$ cat src/rtl/popcount28_tern_acc_if.sv
// Beat/result handshake bundle for popcount28_tern_acc.
// master = beat producer and result consumer; slave = the accumulator block.
interface popcount28_tern_acc_if #(
    parameter int ACC_W = 8
);
    logic [4:0]              pos_cnt;
    logic [4:0]              neg_cnt;
    logic                    in_valid;
    logic                    in_ready;
    logic signed [ACC_W-1:0] thr_hi;
    logic signed [ACC_W-1:0] thr_lo;
    logic                    out_valid;
    logic                    out_ready;
    logic [1:0]              out_trit;
    logic signed [ACC_W-1:0] out_sum;

    modport master (
        output pos_cnt, neg_cnt, in_valid, thr_hi, thr_lo, out_ready,
        input  in_ready, out_valid, out_trit, out_sum
    );

    modport slave (
        input  pos_cnt, neg_cnt, in_valid, thr_hi, thr_lo, out_ready,
        output in_ready, out_valid, out_trit, out_sum
    );
endinterface

$ cat src/rtl/popcount28_tern_acc.sv
// Ternary neuron: accumulates NBEATS popcount deltas, thresholds into a trit.
// Define TERN_ACC_SAT_EN to saturate each accumulator update instead of wrapping.
module popcount28_tern_acc #(
    parameter int NBEATS = 4,
    parameter int ACC_W  = 8
) (
    input  logic                    clk,
    input  logic                    rst,
    popcount28_tern_acc_if.slave    bus
);
    localparam int SUM_W = ACC_W + 2;
    localparam int CNT_W = (NBEATS > 1) ? $clog2(NBEATS) : 1;
    localparam logic [CNT_W-1:0] LAST_BEAT = CNT_W'(NBEATS - 1);

    typedef enum logic {
        ST_ACC = 1'b0,
        ST_OUT = 1'b1
    } state_t;

    state_t                  state_q, state_d;
    logic signed [ACC_W-1:0] acc_q;
    logic [CNT_W-1:0]        cnt_q;
    logic signed [ACC_W-1:0] out_sum_q;
    logic [1:0]              out_trit_q;
    logic                    beat_acc;
    logic                    last_beat;
    logic signed [SUM_W-1:0] delta_p0;
    logic signed [SUM_W-1:0] wide_p0;
    logic signed [ACC_W-1:0] sum_p0;

`ifdef TERN_ACC_SAT_EN
    localparam logic signed [SUM_W-1:0] ACC_MAX = SUM_W'((1 << (ACC_W - 1)) - 1);
    localparam logic signed [SUM_W-1:0] ACC_MIN = SUM_W'(-(1 << (ACC_W - 1)));

    function automatic logic signed [ACC_W-1:0] acc_update(input logic signed [SUM_W-1:0] s);
        if (s > ACC_MAX) return ACC_MAX[ACC_W-1:0];
        if (s < ACC_MIN) return ACC_MIN[ACC_W-1:0];
        return s[ACC_W-1:0];
    endfunction
`else
    // Plain two's-complement wrap: keep the low ACC_W bits.
    function automatic logic signed [ACC_W-1:0] acc_update(input logic signed [SUM_W-1:0] s);
        return s[ACC_W-1:0];
    endfunction
`endif

    // +1 wins over -1 when the threshold windows overlap.
    function automatic logic [1:0] tern_decide(input logic signed [ACC_W-1:0] s,
                                               input logic signed [ACC_W-1:0] hi,
                                               input logic signed [ACC_W-1:0] lo);
        if (s >= hi) return 2'b01;
        if (s <= lo) return 2'b11;
        return 2'b00;
    endfunction

    // Stage p0: combinational delta and next accumulator value
    always_comb begin
        delta_p0 = $signed({{(SUM_W-5){1'b0}}, bus.pos_cnt})
                 - $signed({{(SUM_W-5){1'b0}}, bus.neg_cnt});
        wide_p0  = $signed({{2{acc_q[ACC_W-1]}}, acc_q}) + delta_p0;
        sum_p0   = acc_update(wide_p0);
    end

    assign beat_acc  = bus.in_valid && (state_q == ST_ACC);
    assign last_beat = (cnt_q == LAST_BEAT);

    always_comb begin
        state_d       = state_q;
        bus.in_ready  = 1'b0;
        bus.out_valid = 1'b0;
        case (state_q)
            ST_ACC: begin
                bus.in_ready = 1'b1;
                if (bus.in_valid && last_beat) state_d = ST_OUT;
            end
            ST_OUT: begin
                bus.out_valid = 1'b1;
                if (bus.out_ready) state_d = ST_ACC;
            end
            default: state_d = ST_ACC;
        endcase
    end

    // Stage p1: registered accumulator, counter and held result
    always_ff @(posedge clk) begin
        if (rst) begin
            state_q    <= ST_ACC;
            acc_q      <= '0;
            cnt_q      <= '0;
            out_sum_q  <= '0;
            out_trit_q <= 2'b00;
        end else begin
            state_q <= state_d;
            if (beat_acc) begin
                if (last_beat) begin
                    acc_q      <= '0;
                    cnt_q      <= '0;
                    out_sum_q  <= sum_p0;
                    out_trit_q <= tern_decide(sum_p0, bus.thr_hi, bus.thr_lo);
                end else begin
                    acc_q <= sum_p0;
                    cnt_q <= cnt_q + CNT_W'(1);
                end
            end
        end
    end

    assign bus.out_sum  = out_sum_q;
    assign bus.out_trit = out_trit_q;
endmodule

$ cat src/flat_wrapper.sv
// flat-port wrapper written by rule: the top's interface ports become plain ports
module popcount28_tern_acc_flat 
#(
    parameter int NBEATS = 4,
    parameter int ACC_W  = 8
)
  (clk, rst, bus_pos_cnt, bus_neg_cnt, bus_in_valid, bus_thr_hi, bus_thr_lo, bus_out_ready, bus_in_ready, bus_out_valid, bus_out_trit, bus_out_sum);
  popcount28_tern_acc_if #(.ACC_W(ACC_W)) bus_i ();
  input  logic clk;
  input  logic rst;
  input wire logic [$bits(bus_i.pos_cnt)-1:0] bus_pos_cnt;
  input wire logic [$bits(bus_i.neg_cnt)-1:0] bus_neg_cnt;
  input wire logic [$bits(bus_i.in_valid)-1:0] bus_in_valid;
  input wire logic [$bits(bus_i.thr_hi)-1:0] bus_thr_hi;
  input wire logic [$bits(bus_i.thr_lo)-1:0] bus_thr_lo;
  input wire logic [$bits(bus_i.out_ready)-1:0] bus_out_ready;
  output wire logic [$bits(bus_i.in_ready)-1:0] bus_in_ready;
  output wire logic [$bits(bus_i.out_valid)-1:0] bus_out_valid;
  output wire logic [$bits(bus_i.out_trit)-1:0] bus_out_trit;
  output wire logic [$bits(bus_i.out_sum)-1:0] bus_out_sum;
  assign bus_i.pos_cnt = bus_pos_cnt;
  assign bus_i.neg_cnt = bus_neg_cnt;
  assign bus_i.in_valid = bus_in_valid;
  assign bus_i.thr_hi = bus_thr_hi;
  assign bus_i.thr_lo = bus_thr_lo;
  assign bus_i.out_ready = bus_out_ready;
  assign bus_in_ready = bus_i.in_ready;
  assign bus_out_valid = bus_i.out_valid;
  assign bus_out_trit = bus_i.out_trit;
  assign bus_out_sum = bus_i.out_sum;
  popcount28_tern_acc #(.NBEATS(NBEATS), .ACC_W(ACC_W)) u_core (.clk(clk), .rst(rst), .bus(bus_i));
endmodule
$ cat config.mk
export PLATFORM = asap7
export DESIGN_NAME = popcount28_tern_acc_flat
export DESIGN_NICKNAME = d
export VERILOG_FILES = /design/src/rtl/popcount28_tern_acc_if.sv /design/src/rtl/popcount28_tern_acc.sv /design/src/flat_wrapper.sv
export SDC_FILE = /design/constraint.sdc
export NUM_CORES = 1
export LEC_CHECK = 0
export BUFFER_PORTS_ARGS = -buffer_cell BUFx2_ASAP7_75t_R
export CAP_MARGIN = 10
export CORE_UTILIZATION = 50
export CORNER = WC
export CTS_BUF_LIST = BUFx4_ASAP7_75t_R
export DETAILED_ROUTE_END_ITERATION = 16
export PLACE_DENSITY_LB_ADDON = 0.15
export SKIP_LAST_GASP = 1
export SLEW_MARGIN = 20
export SYNTH_ARGS = -nofsm -noshare
export SYNTH_HDL_FRONTEND = slang
export SYNTH_SLANG_ARGS = --single-unit
$ cat constraint.sdc
# times in ps, capacitances in fF
create_clock -name clk -period 1483 [get_ports clk]
set_input_delay 74.15 -clock clk [delete_from_list [all_inputs] [get_ports clk]]
set_output_delay 74.15 -clock clk [all_outputs]
set_load 1 [all_outputs]
==> results.md, run 1 <==
- Outcome: finished, final reports clean
- Fill cells: 334
- Most common cell on crit path: MAJx2
- Critical Path Max Stage Delay: 190 ps
- Hold Violations, Final: 0
- Syn nets: 270
- Syn Inst Count: 237
- Worst slew pin tran: 230.4 ps
- Vias in the first global route: 2004
- Die area: 92.78 um^2
- Postcts setup bufs: 0
- Starting Density: 0.5286
- CP max stage cell: FAx1
- Crit start category: input port
- Leakage: 360.6 nW
- Worst setup EP type: register
- Num ports: 42
- CTS tree: built
- Fmax: 1219 MHz
- Tot GR Track Use: 0.07026
- Post-CTS resize count: 0
- Most common cell after layout, fill and taps aside: BUFx2
- Crit path DAT: 894 ps
- Most frequent cells in the layout: 41 x BUFx2, 39 x INVx1, 22 x MAJx2
- Final setup viols: 0
- 1st-pass router iterations: 3
- Hold crit path type: in -> reg
- Fraction of registers with async set/reset: 0
- Area of the multi-input gates: 19.84 um^2
- DR DRC count: 0
- Ratio of cells with drive above 1 in the final layout: 0.4812
- Port bufs: 41
- Max Cap Viol: 0
- Fin Hold WS: 26.20 ps
- Power per cell area: 1936 nW/um^2
- Htree depth: 1
- Post-Route WL: 491 um
- Fin crit share: 0.5532
- Clock tree sinks: 21
- Cts hold-fix bufs: 0
- Worst-path clk slew: 36 ps
- Post-synthesis cell type count: 44
- Root Buffer: BUFx4
- Setup Skew: 4.828 ps
- Fin util: 0.5947
- P&R area growth vs syn: 12.51%
- Worst path required time: 1557 ps
- Setup TNS: 0 ps
- Predominant post-synthesis flop cell: DFFHQNx1
- Netlist Area Pre-Place: 29.13 um^2
- Vias per cell: 6.309
- Clk buf depth: 2
- Post-layout min period: 820.4 ps
- Crit path kind: in -> reg
- Max VDD drop: 504.2 uV
- RSZ-0062 raised after global routing: false
- Number of CTS-inserted buffers: 3
- Count of pins over their slew limit: 0
- First-pass GRT wire length: 834 um
- Drt first-iter violations: 22
- Sequential share of the synthesized area: 0.2102
- Row cnt: 27
- Fin area: 32.78 um^2
- Slew margin rel.: 0.2801
- Vias: 2019
- Placed instance area: 32.37 um^2
- FF+latch count, synth: 21
- Antenna Nets Post-Route: 0
- Post-detail-place hpwl: 413.8 um
- Layout net count: 300
- Skew-Pair Late Insertion Delay: 76 ps
- Chip height: 9.632 um
- Grt ovf: 0
- Core area: 55.11 um^2
- Mean post-synth cell area: 0.1229 um^2
- GPL Wtd Cong: 0.5139
- Die Width: 9.632 um
- Register Area: 6.124 um^2
- Cell breakdown of the critical path: BUFx2 -> INVx1 -> AND2x2 -> FAx1 -> INVx1 -> FAx1 -> FAx1 -> NOR2x1 -> AO21x1 -> MAJx2 -> MAJx2 -> MAJx2 -> MAJx2 -> MAJx2 -> OA31x2
- Ant diodes: 0
- Post-DR wirelength/cell: 1.534 um
- Largest net degree at the start of global routing: 21
- Critical Path Fanout Max: 5
- Ys Warns: 1
## cells by family after synthesis
logic type,Yosys count,share of synthesized area
AOI/OAI and AO/OA,51,0.2452
and+or+nand+nor,65,0.2132
adders and majority gates,25,0.1201
buffers and inverters,57,0.1086
xor gates and xnor gates,18,0.1026
DFF,21,0.2102
## registers in the layout (all words and copies together), names as in the netlist
register             cells
u_core.acc_q             8
u_core.bus.out_sum       8
u_core.bus.out_trit      2
u_core.cnt_q             2
u_core.state_q           1
## where the power goes
part	internal (mW)	switching [mW]
clock network	0.00380	0.00408
logic	0.0201	0.0181
registers	0.0152	0.00184
## routing by layer
layer	GRT usage	routed length [um]	vias up	part of all wire
M5	0.02129	22	0	0.045
M3	0.1414	230	85	0.47
M1	-	-	837	-
M7	0	0	-	0
M6	0	0	0	0
M2	0.1500	192	1073	0.39
M4	0.02900	46	24	0.094
## cell usage after synthesis (2+ instances only)
master	instances	area share
INVx1	39	0.059
MAJx2	22	0.099
DFFHQNx1	21	0.21
NAND2x1	17	0.051
AND2x2	15	0.045
BUFx2	12	0.030
XNOR2x2	10	0.055
OA211x2	8	0.032
OAI22x1	8	0.040
NOR2x1	7	0.021
OR3x1	7	0.021
XNOR2x1	7	0.042
OA21x2	6	0.021
OAI21x1	5	0.020
AO221x1	4	0.020
OA31x2	4	0.030
AND3x1	3	0.0090
AO21x1	3	0.0090
AO221x2	3	0.017
FAx1	3	0.021
OR2x2	3	0.0090
AND3x2	2	0.0070
AND4x1	2	0.0070
AOI21x1	2	0.0080
AOI221x1	2	0.014
AOI22x1	2	0.010
NAND3x1	2	0.011
NOR3x1	2	0.011
## stage by stage
| stage | total power, mW | setup WS, ps | instances |
|---|---|---|---|
| after floorplan | 0.05228 | 654.0 | 237 |
| after CTS | 0.06365 | 658.3 | 320 |
| after detailed placement | 0.05609 | 574.7 | 316 |
| after global placement | 0.05589 | 588.0 | 316 |
| after global routing | 0.06578 | 628.6 | 320 |
| final | 0.06345 | 662.6 | 320 |
## critical path: cells and delay by family
family                     cells  cell delay [ps]
adders and majority gates      8              550
AOI/OAI and AO/OA              2               82
buffers and inverters          3               86
and+or+nand+nor                2              100
## worst paths after layout
path	startpoint	to	slack, ps	cells past startpoint
min	rst	u_core.cnt_q[1]	26	3
min reg2reg	u_core.bus.out_trit[1]	u_core.bus.out_trit[1]	110	3
max reg2reg	u_core.acc_q[0]	u_core.bus.out_trit[0]	731	11
max	bus_pos_cnt[0]	u_core.bus.out_trit[0]	663	15
## area by class of cell
class	count	area share
Multi-Input combinational cell	159	0.6054
Clock buffer	4	0.01246
Sequential cell	21	0.1868
Inverter	41	0.05605
Tap cell	54	0.04804
Timing Repair Buffer	41	0.09119
(Power assumes the default switching activity.)
==> run 2, diff against run 1 <==
==> constraint.sdc (replaced) <==
# times in ps, capacitances in fF
create_clock -name clk -period 860 [get_ports clk]
set_input_delay 43 -clock clk [delete_from_list [all_inputs] [get_ports clk]]
set_output_delay 43 -clock clk [all_outputs]
set_load 1 [all_outputs]
==> results.md, run 2 (synthesis results as in run 1) <==
- Leakage: 361.5 nW (was 360.6 nW)
- Drt first-iter violations: 36 (was 22)
- Max VDD drop: 881.7 uV (was 504.2 uV)
- Hold Violations, Final: 0 (unchanged)
- Starting Density: 0.5286 (unchanged)
- Layout net count: 301 (was 300)
- Critical Path Fanout Max: 5 (unchanged)
- RSZ-0062 raised after global routing: false (unchanged)
- Die Width: 9.632 um (unchanged)
- Fmax: 1268 MHz
- 1st-pass router iterations: 3 (unchanged)
- Worst path required time: 935 ps (was 1557 ps)
- Crit start category: input port (unchanged)
- Crit path DAT: 864 ps (was 894 ps)
- Post-DR wirelength/cell: 1.542 um (was 1.534 um)
- GPL Wtd Cong: 0.5174 (was 0.5139)
- Hold crit path type: in -> reg (unchanged)
- Crit path kind: in -> reg (unchanged)
- First-pass GRT wire length: 825 um (was 834 um)
- Post-layout min period: 788.4 ps
- Largest net degree at the start of global routing: 21 (unchanged)
- Root Buffer: BUFx4 (unchanged)
- Row cnt: 27 (unchanged)
- Tot GR Track Use: 0.06970 (was 0.07026)
- Final setup viols: 0 (unchanged)
- Slew margin rel.: 0.2747 (was 0.2801)
- Clock tree sinks: 21 (unchanged)
- Most common cell after layout, fill and taps aside: BUFx2 (unchanged)
- Post-detail-place hpwl: 409.9 um (was 413.8 um)
- Vias: 2065 (was 2019)
- Htree depth: 1 (unchanged)
- Skew-Pair Late Insertion Delay: 77 ps (was 76 ps)
- Power per cell area: 3330 nW/um^2 (was 1936 nW/um^2)
- Die area: 92.78 um^2 (unchanged)
- CTS tree: built (unchanged)
- P&R area growth vs syn: 12.76% (was 12.51%)
- Worst-path clk slew: 34 ps (was 36 ps)
- Number of CTS-inserted buffers: 3 (unchanged)
- Max Cap Viol: 0 (unchanged)
- Most frequent cells in the layout: 42 x BUFx2, 39 x INVx1, 22 x MAJx2 (was 41 x BUFx2, 39 x INVx1, 22 x MAJx2)
- Worst slew pin tran: 232.1 ps (was 230.4 ps)
- DR DRC count: 0 (unchanged)
- Post-Route WL: 495 um (was 491 um)
- Power Total: 109.4 uW (was 63.45 uW)
- Vias in the first global route: 1971 (was 2004)
- Ratio of cells with drive above 1 in the final layout: 0.4831 (was 0.4812)
- Fin Hold WS: 8.914 ps (was 26.20 ps)
- Worst setup EP type: register (unchanged)
- Num ports: 42 (unchanged)
- Ant diodes: 0 (unchanged)
- Chip height: 9.632 um (unchanged)
- Clk buf depth: 2 (unchanged)
- Vias per cell: 6.433 (was 6.309)
- Fin crit share: 0.9167
- Outcome: finished, final reports clean (unchanged)
- Antenna Nets Post-Route: 0 (unchanged)
- Setup Skew: 5.301 ps (was 4.828 ps)
- Count of pins over their slew limit: 0 (unchanged)
- Port bufs: 41 (unchanged)
- Core area: 55.11 um^2 (unchanged)
- Grt ovf: 0 (unchanged)
-- run 2: worst paths after layout --
kind              slack (ps)                     end  depth (start not counted)                   start
setup / recovery          72  u_core.bus.out_trit[0]                         15          bus_pos_cnt[0]
hold / removal             9          u_core.state_q                          3           bus_out_ready
setup reg to reg         109  u_core.bus.out_trit[0]                         11         u_core.acc_q[0]
hold reg to reg          110  u_core.bus.out_trit[1]                          3  u_core.bus.out_trit[1]
-- run 2: power breakdown --
group          leakage, nW  internal (mW)  total [mW]  switching, mW
logic                  300         0.0347      0.0663         0.0313
clock network         6.60        0.00655      0.0137        0.00710
registers             55.2         0.0261      0.0294        0.00319
total                  362         0.0674       0.109         0.0416
-- run 2: worst max-delay path, cell delays in order --
cell	delay (ps)
BUFx2	34
INVx1	22
AND2x2	34
FAx1	86
INVx1	29
FAx1	57
FAx1	191
NOR2x1	68
AO21x1	46
MAJx2	43
MAJx2	43
MAJx2	43
MAJx2	43
MAJx2	43
OA31x2	36
-- run 2: through the flow --
step                      instance area (um^2)  cells  setup slack, ps  setup TNS [ps]  utilization
final                                    32.85    321            71.65               0       0.5960
after global routing                     32.85    321            39.97               0       0.5960
after CTS                                32.85    321            66.84               0       0.5960
after detailed placement                 32.37    316           -20.97          -30.65       0.5873
after global placement                   32.37    316           -4.683          -4.683       0.5873
after floorplan                          29.13    237            62.19               0            -
-- run 2: routing by layer --
layer | wire, um | GRT usage
M3 | 235 | 0.1421
M2 | 192 | 0.1492
M4 | 49 | 0.02945
M6 | 0 | 0
M7 | 0 | 0
M5 | 17 | 0.01750
-- run 2: cell type report --
type / count / area, um^2
multi-input combinational: 159 / 19.84
timing repair buffer: 42 / 3.062
inverter: 41 / 1.837
clock buffer: 4 / 0.4082
tap: 54 / 1.575
fill: 339 / 22.26
sequential: 21 / 6.124
-- run 2: repair_timing --
item	in CTS	in global routing
hold buffers	1	0
gates resized for setup	0	0
setup buffers	0	0
endpoints found under the hold margin	1	0
==> run 3, diff against run 2 <==
==> constraint.sdc (replaced) <==
# times in ps, capacitances in fF
create_clock -name clk -period 860 [get_ports clk]
set_input_delay 129 -clock clk [delete_from_list [all_inputs] [get_ports clk]]
set_output_delay 129 -clock clk [all_outputs]
set_load 1 [all_outputs]
==> results.md, run 3 (synthesis results as in run 1) <==
- GPL Wtd Cong: 0.5581 (was 0.5174)
- Layout net count: 311 (was 301)
- Number of CTS-inserted buffers: 3 (unchanged)
- Vias per cell: 6.284 (was 6.433)
- Power per cell area: 3242 nW/um^2 (was 3330 nW/um^2)
- Row cnt: 27 (unchanged)
- Ant diodes: 0 (unchanged)
- Htree depth: 1 (unchanged)
- DR DRC count: 0 (unchanged)
- Cts hold-fix bufs: 0 (was 1)
- Num ports: 42 (unchanged)
- Tot GR Track Use: 0.07029 (was 0.06970)
- Hold Crit Start: rst (was bus_out_ready)
- Post-detail-place hpwl: 411.1 um (was 409.9 um)
- Worst path required time: 934 ps (was 935 ps)
- Power Total: 109.4 uW (about the same)
- Critical Path Fanout Max: 2 (was 5)
- Clk buf depth: 2 (unchanged)
- Most common cell on crit path: MAJx2 (unchanged)
- Fill cells: 317 (was 339)
- P&R area growth vs syn: 15.82% (was 12.76%)
- Setup Skew: 4.271 ps (was 5.301 ps)
- Chip height: 9.632 um (unchanged)
- Worst-path clk slew: 36 ps (was 34 ps)
- FF-to-FF Start: u_core.acc_q[0] (unchanged)
- Fin crit share: 0.9275 (was 0.9167)
- 1st-pass router iterations: 4 (was 3)
- Outcome: finished, final reports clean (unchanged)
- Count of pins over their slew limit: 0 (unchanged)
- Drt first-iter violations: 42 (was 36)
- Max Cap Viol: 0 (unchanged)
- Crit path DAT: 872 ps (was 864 ps)
- Skew-Pair Late Insertion Delay: 76 ps (was 77 ps)
- Area of the multi-input gates: 19.90 um^2 (was 19.84 um^2)
- Pre-CTS setup slack: -51.93 ps (was -20.97 ps)
- Root Buffer: BUFx4 (unchanged)
- Die area: 92.78 um^2 (unchanged)
- Fmax: 1254 MHz (was 1268 MHz)
- Core area: 55.11 um^2 (unchanged)
- Hold crit path type: in -> reg (unchanged)
- Clock tree sinks: 21 (unchanged)
- First-pass GRT wire length: 847 um (was 825 um)
- Register Area: 6.124 um^2 (unchanged)
- Post-DR wirelength/cell: 1.508 um (was 1.542 um)
- Vias: 2080 (was 2065)
- Hold Violations, Final: 0 (unchanged)
- CP max stage cell: FAx1 (unchanged)
- CP Launch Point: bus_pos_cnt[0] (unchanged)
- Worst slew pin tran: 185.4 ps (was 232.1 ps)
- Cell breakdown of the critical path: BUFx2 -> INVx11 -> AND2x4 -> FAx1 -> XNOR2x1 -> XNOR2x1 -> INVx1 -> FAx1 -> BUFx2 -> BUFx2 -> BUFx2 -> NAND2x1 -> AOI21x1 -> MAJx2 -> MAJx2 -> MAJx2 -> MAJx2 -> MAJx2 -> AO31x2 (was BUFx2 -> INVx1 -> AND2x2 -> FAx1 -> INVx1 -> FAx1 -> FAx1 -> NOR2x1 -> AO21x1 -> MAJx2 -> MAJx2 -> MAJx2 -> MAJx2 -> MAJx2 -> OA31x2)
- WP buf/inv: 6 (was 3)
- Postcts setup bufs: 0 (unchanged)
- CTS tree: built (unchanged)
- Crit path kind: in -> reg (unchanged)
- Max VDD drop: 991.5 uV (was 881.7 uV)
- Die Width: 9.632 um (unchanged)
- Slew margin rel.: 0.4205 (was 0.2747)
- Post-layout min period: 797.6 ps (was 788.4 ps)
- Worst setup EP type: register (unchanged)
- Post-Route WL: 499 um (was 495 um)
- Post-CTS resize count: 0 (unchanged)
- Most common cell after layout, fill and taps aside: BUFx2 (unchanged)
- RSZ-0062 raised after global routing: false (unchanged)
- Vias in the first global route: 1997 (was 1971)
- Port bufs: 41 (unchanged)
- Antenna Nets Post-Route: 0 (unchanged)
- Setup ws final: 62.37 ps (was 71.65 ps)
- Placed instance area: 33.15 um^2 (was 32.37 um^2)
- Final setup viols: 0 (unchanged)
- Crit start category: input port (unchanged)
- Crit path max-delay family: adder cells (unchanged)
- Critical Path Max Stage Delay: 98 ps (was 191 ps)
- Fin area: 33.74 um^2 (was 32.85 um^2)
- Leakage: 375.8 nW (was 361.5 nW)
- Largest net degree at the start of global routing: 21 (unchanged)
- Grt ovf: 0 (unchanged)
- Starting Density: 0.5286 (unchanged)
- Fin util: 0.6122 (was 0.5960)
- Most frequent cells in the layout: 52 x BUFx2, 38 x INVx1, 22 x MAJx2 (was 42 x BUFx2, 39 x INVx1, 22 x MAJx2)
- Ratio of cells with drive above 1 in the final layout: 0.5054 (was 0.4831)
run 3: cell types whose count changed in the layout (fill, tap and decap cells not counted), sizes merged:
cell  before  now
BUF       46   55
INV       41   42
run 3: path summary, 6_finish.rpt:
kind | end | slack [ps] | cells past startpoint
setup / recovery | u_core.bus.out_trit[1] | 62 | 19
hold / removal | u_core.cnt_q[1] | 86 | 3
setup reg to reg | u_core.bus.out_trit[1] | 146 | 14
hold reg to reg | u_core.acc_q[2] | 113 | 2
run 3: through the flow:
stage,hold slack (ps),TNS [ps],cells
2_1_floorplan,105.1,-3.864,237
3_3_place_gp,112.4,-79.42,324
3_5_place_dp,111.6,-99.68,324
4_1_cts,85.13,0,328
5_1_grt,86.31,0,331
6_report,86.14,0,331
run 3: report_power, final:
| group | internal (mW) | switching (mW) | total, mW |
|---|---|---|---|
| logic | 0.0362 | 0.0312 | 0.0677 |
| registers | 0.0261 | 0.00323 | 0.0294 |
| clock network | 0.00519 | 0.00714 | 0.0123 |
run 3: final cells by class:
cell class                 instances  share of cell area
tap                               54             0.04667
clock buffer                       3            0.009075
timing repair buffer              52              0.1124
multi-input combinational        159              0.5899
clock inverter                     1            0.001729
sequential                        21              0.1815
inverter                          41             0.05877
run 3: layer usage:
layer | GRT usage | up-vias | wire [um]
M7 | 0 | - | 0
M6 | 0 | 0 | 0
M5 | 0.01514 | 0 | 20
M4 | 0.02855 | 27 | 36
M3 | 0.1407 | 77 | 240
M2 | 0.1564 | 1120 | 202
M1 | - | 856 | -
run 3: worst min-delay path, delay by kind of cell:
kind                   cells  cell delay (ps)
buffers and inverters      2               34
AND/OR/NAND/NOR            1               23
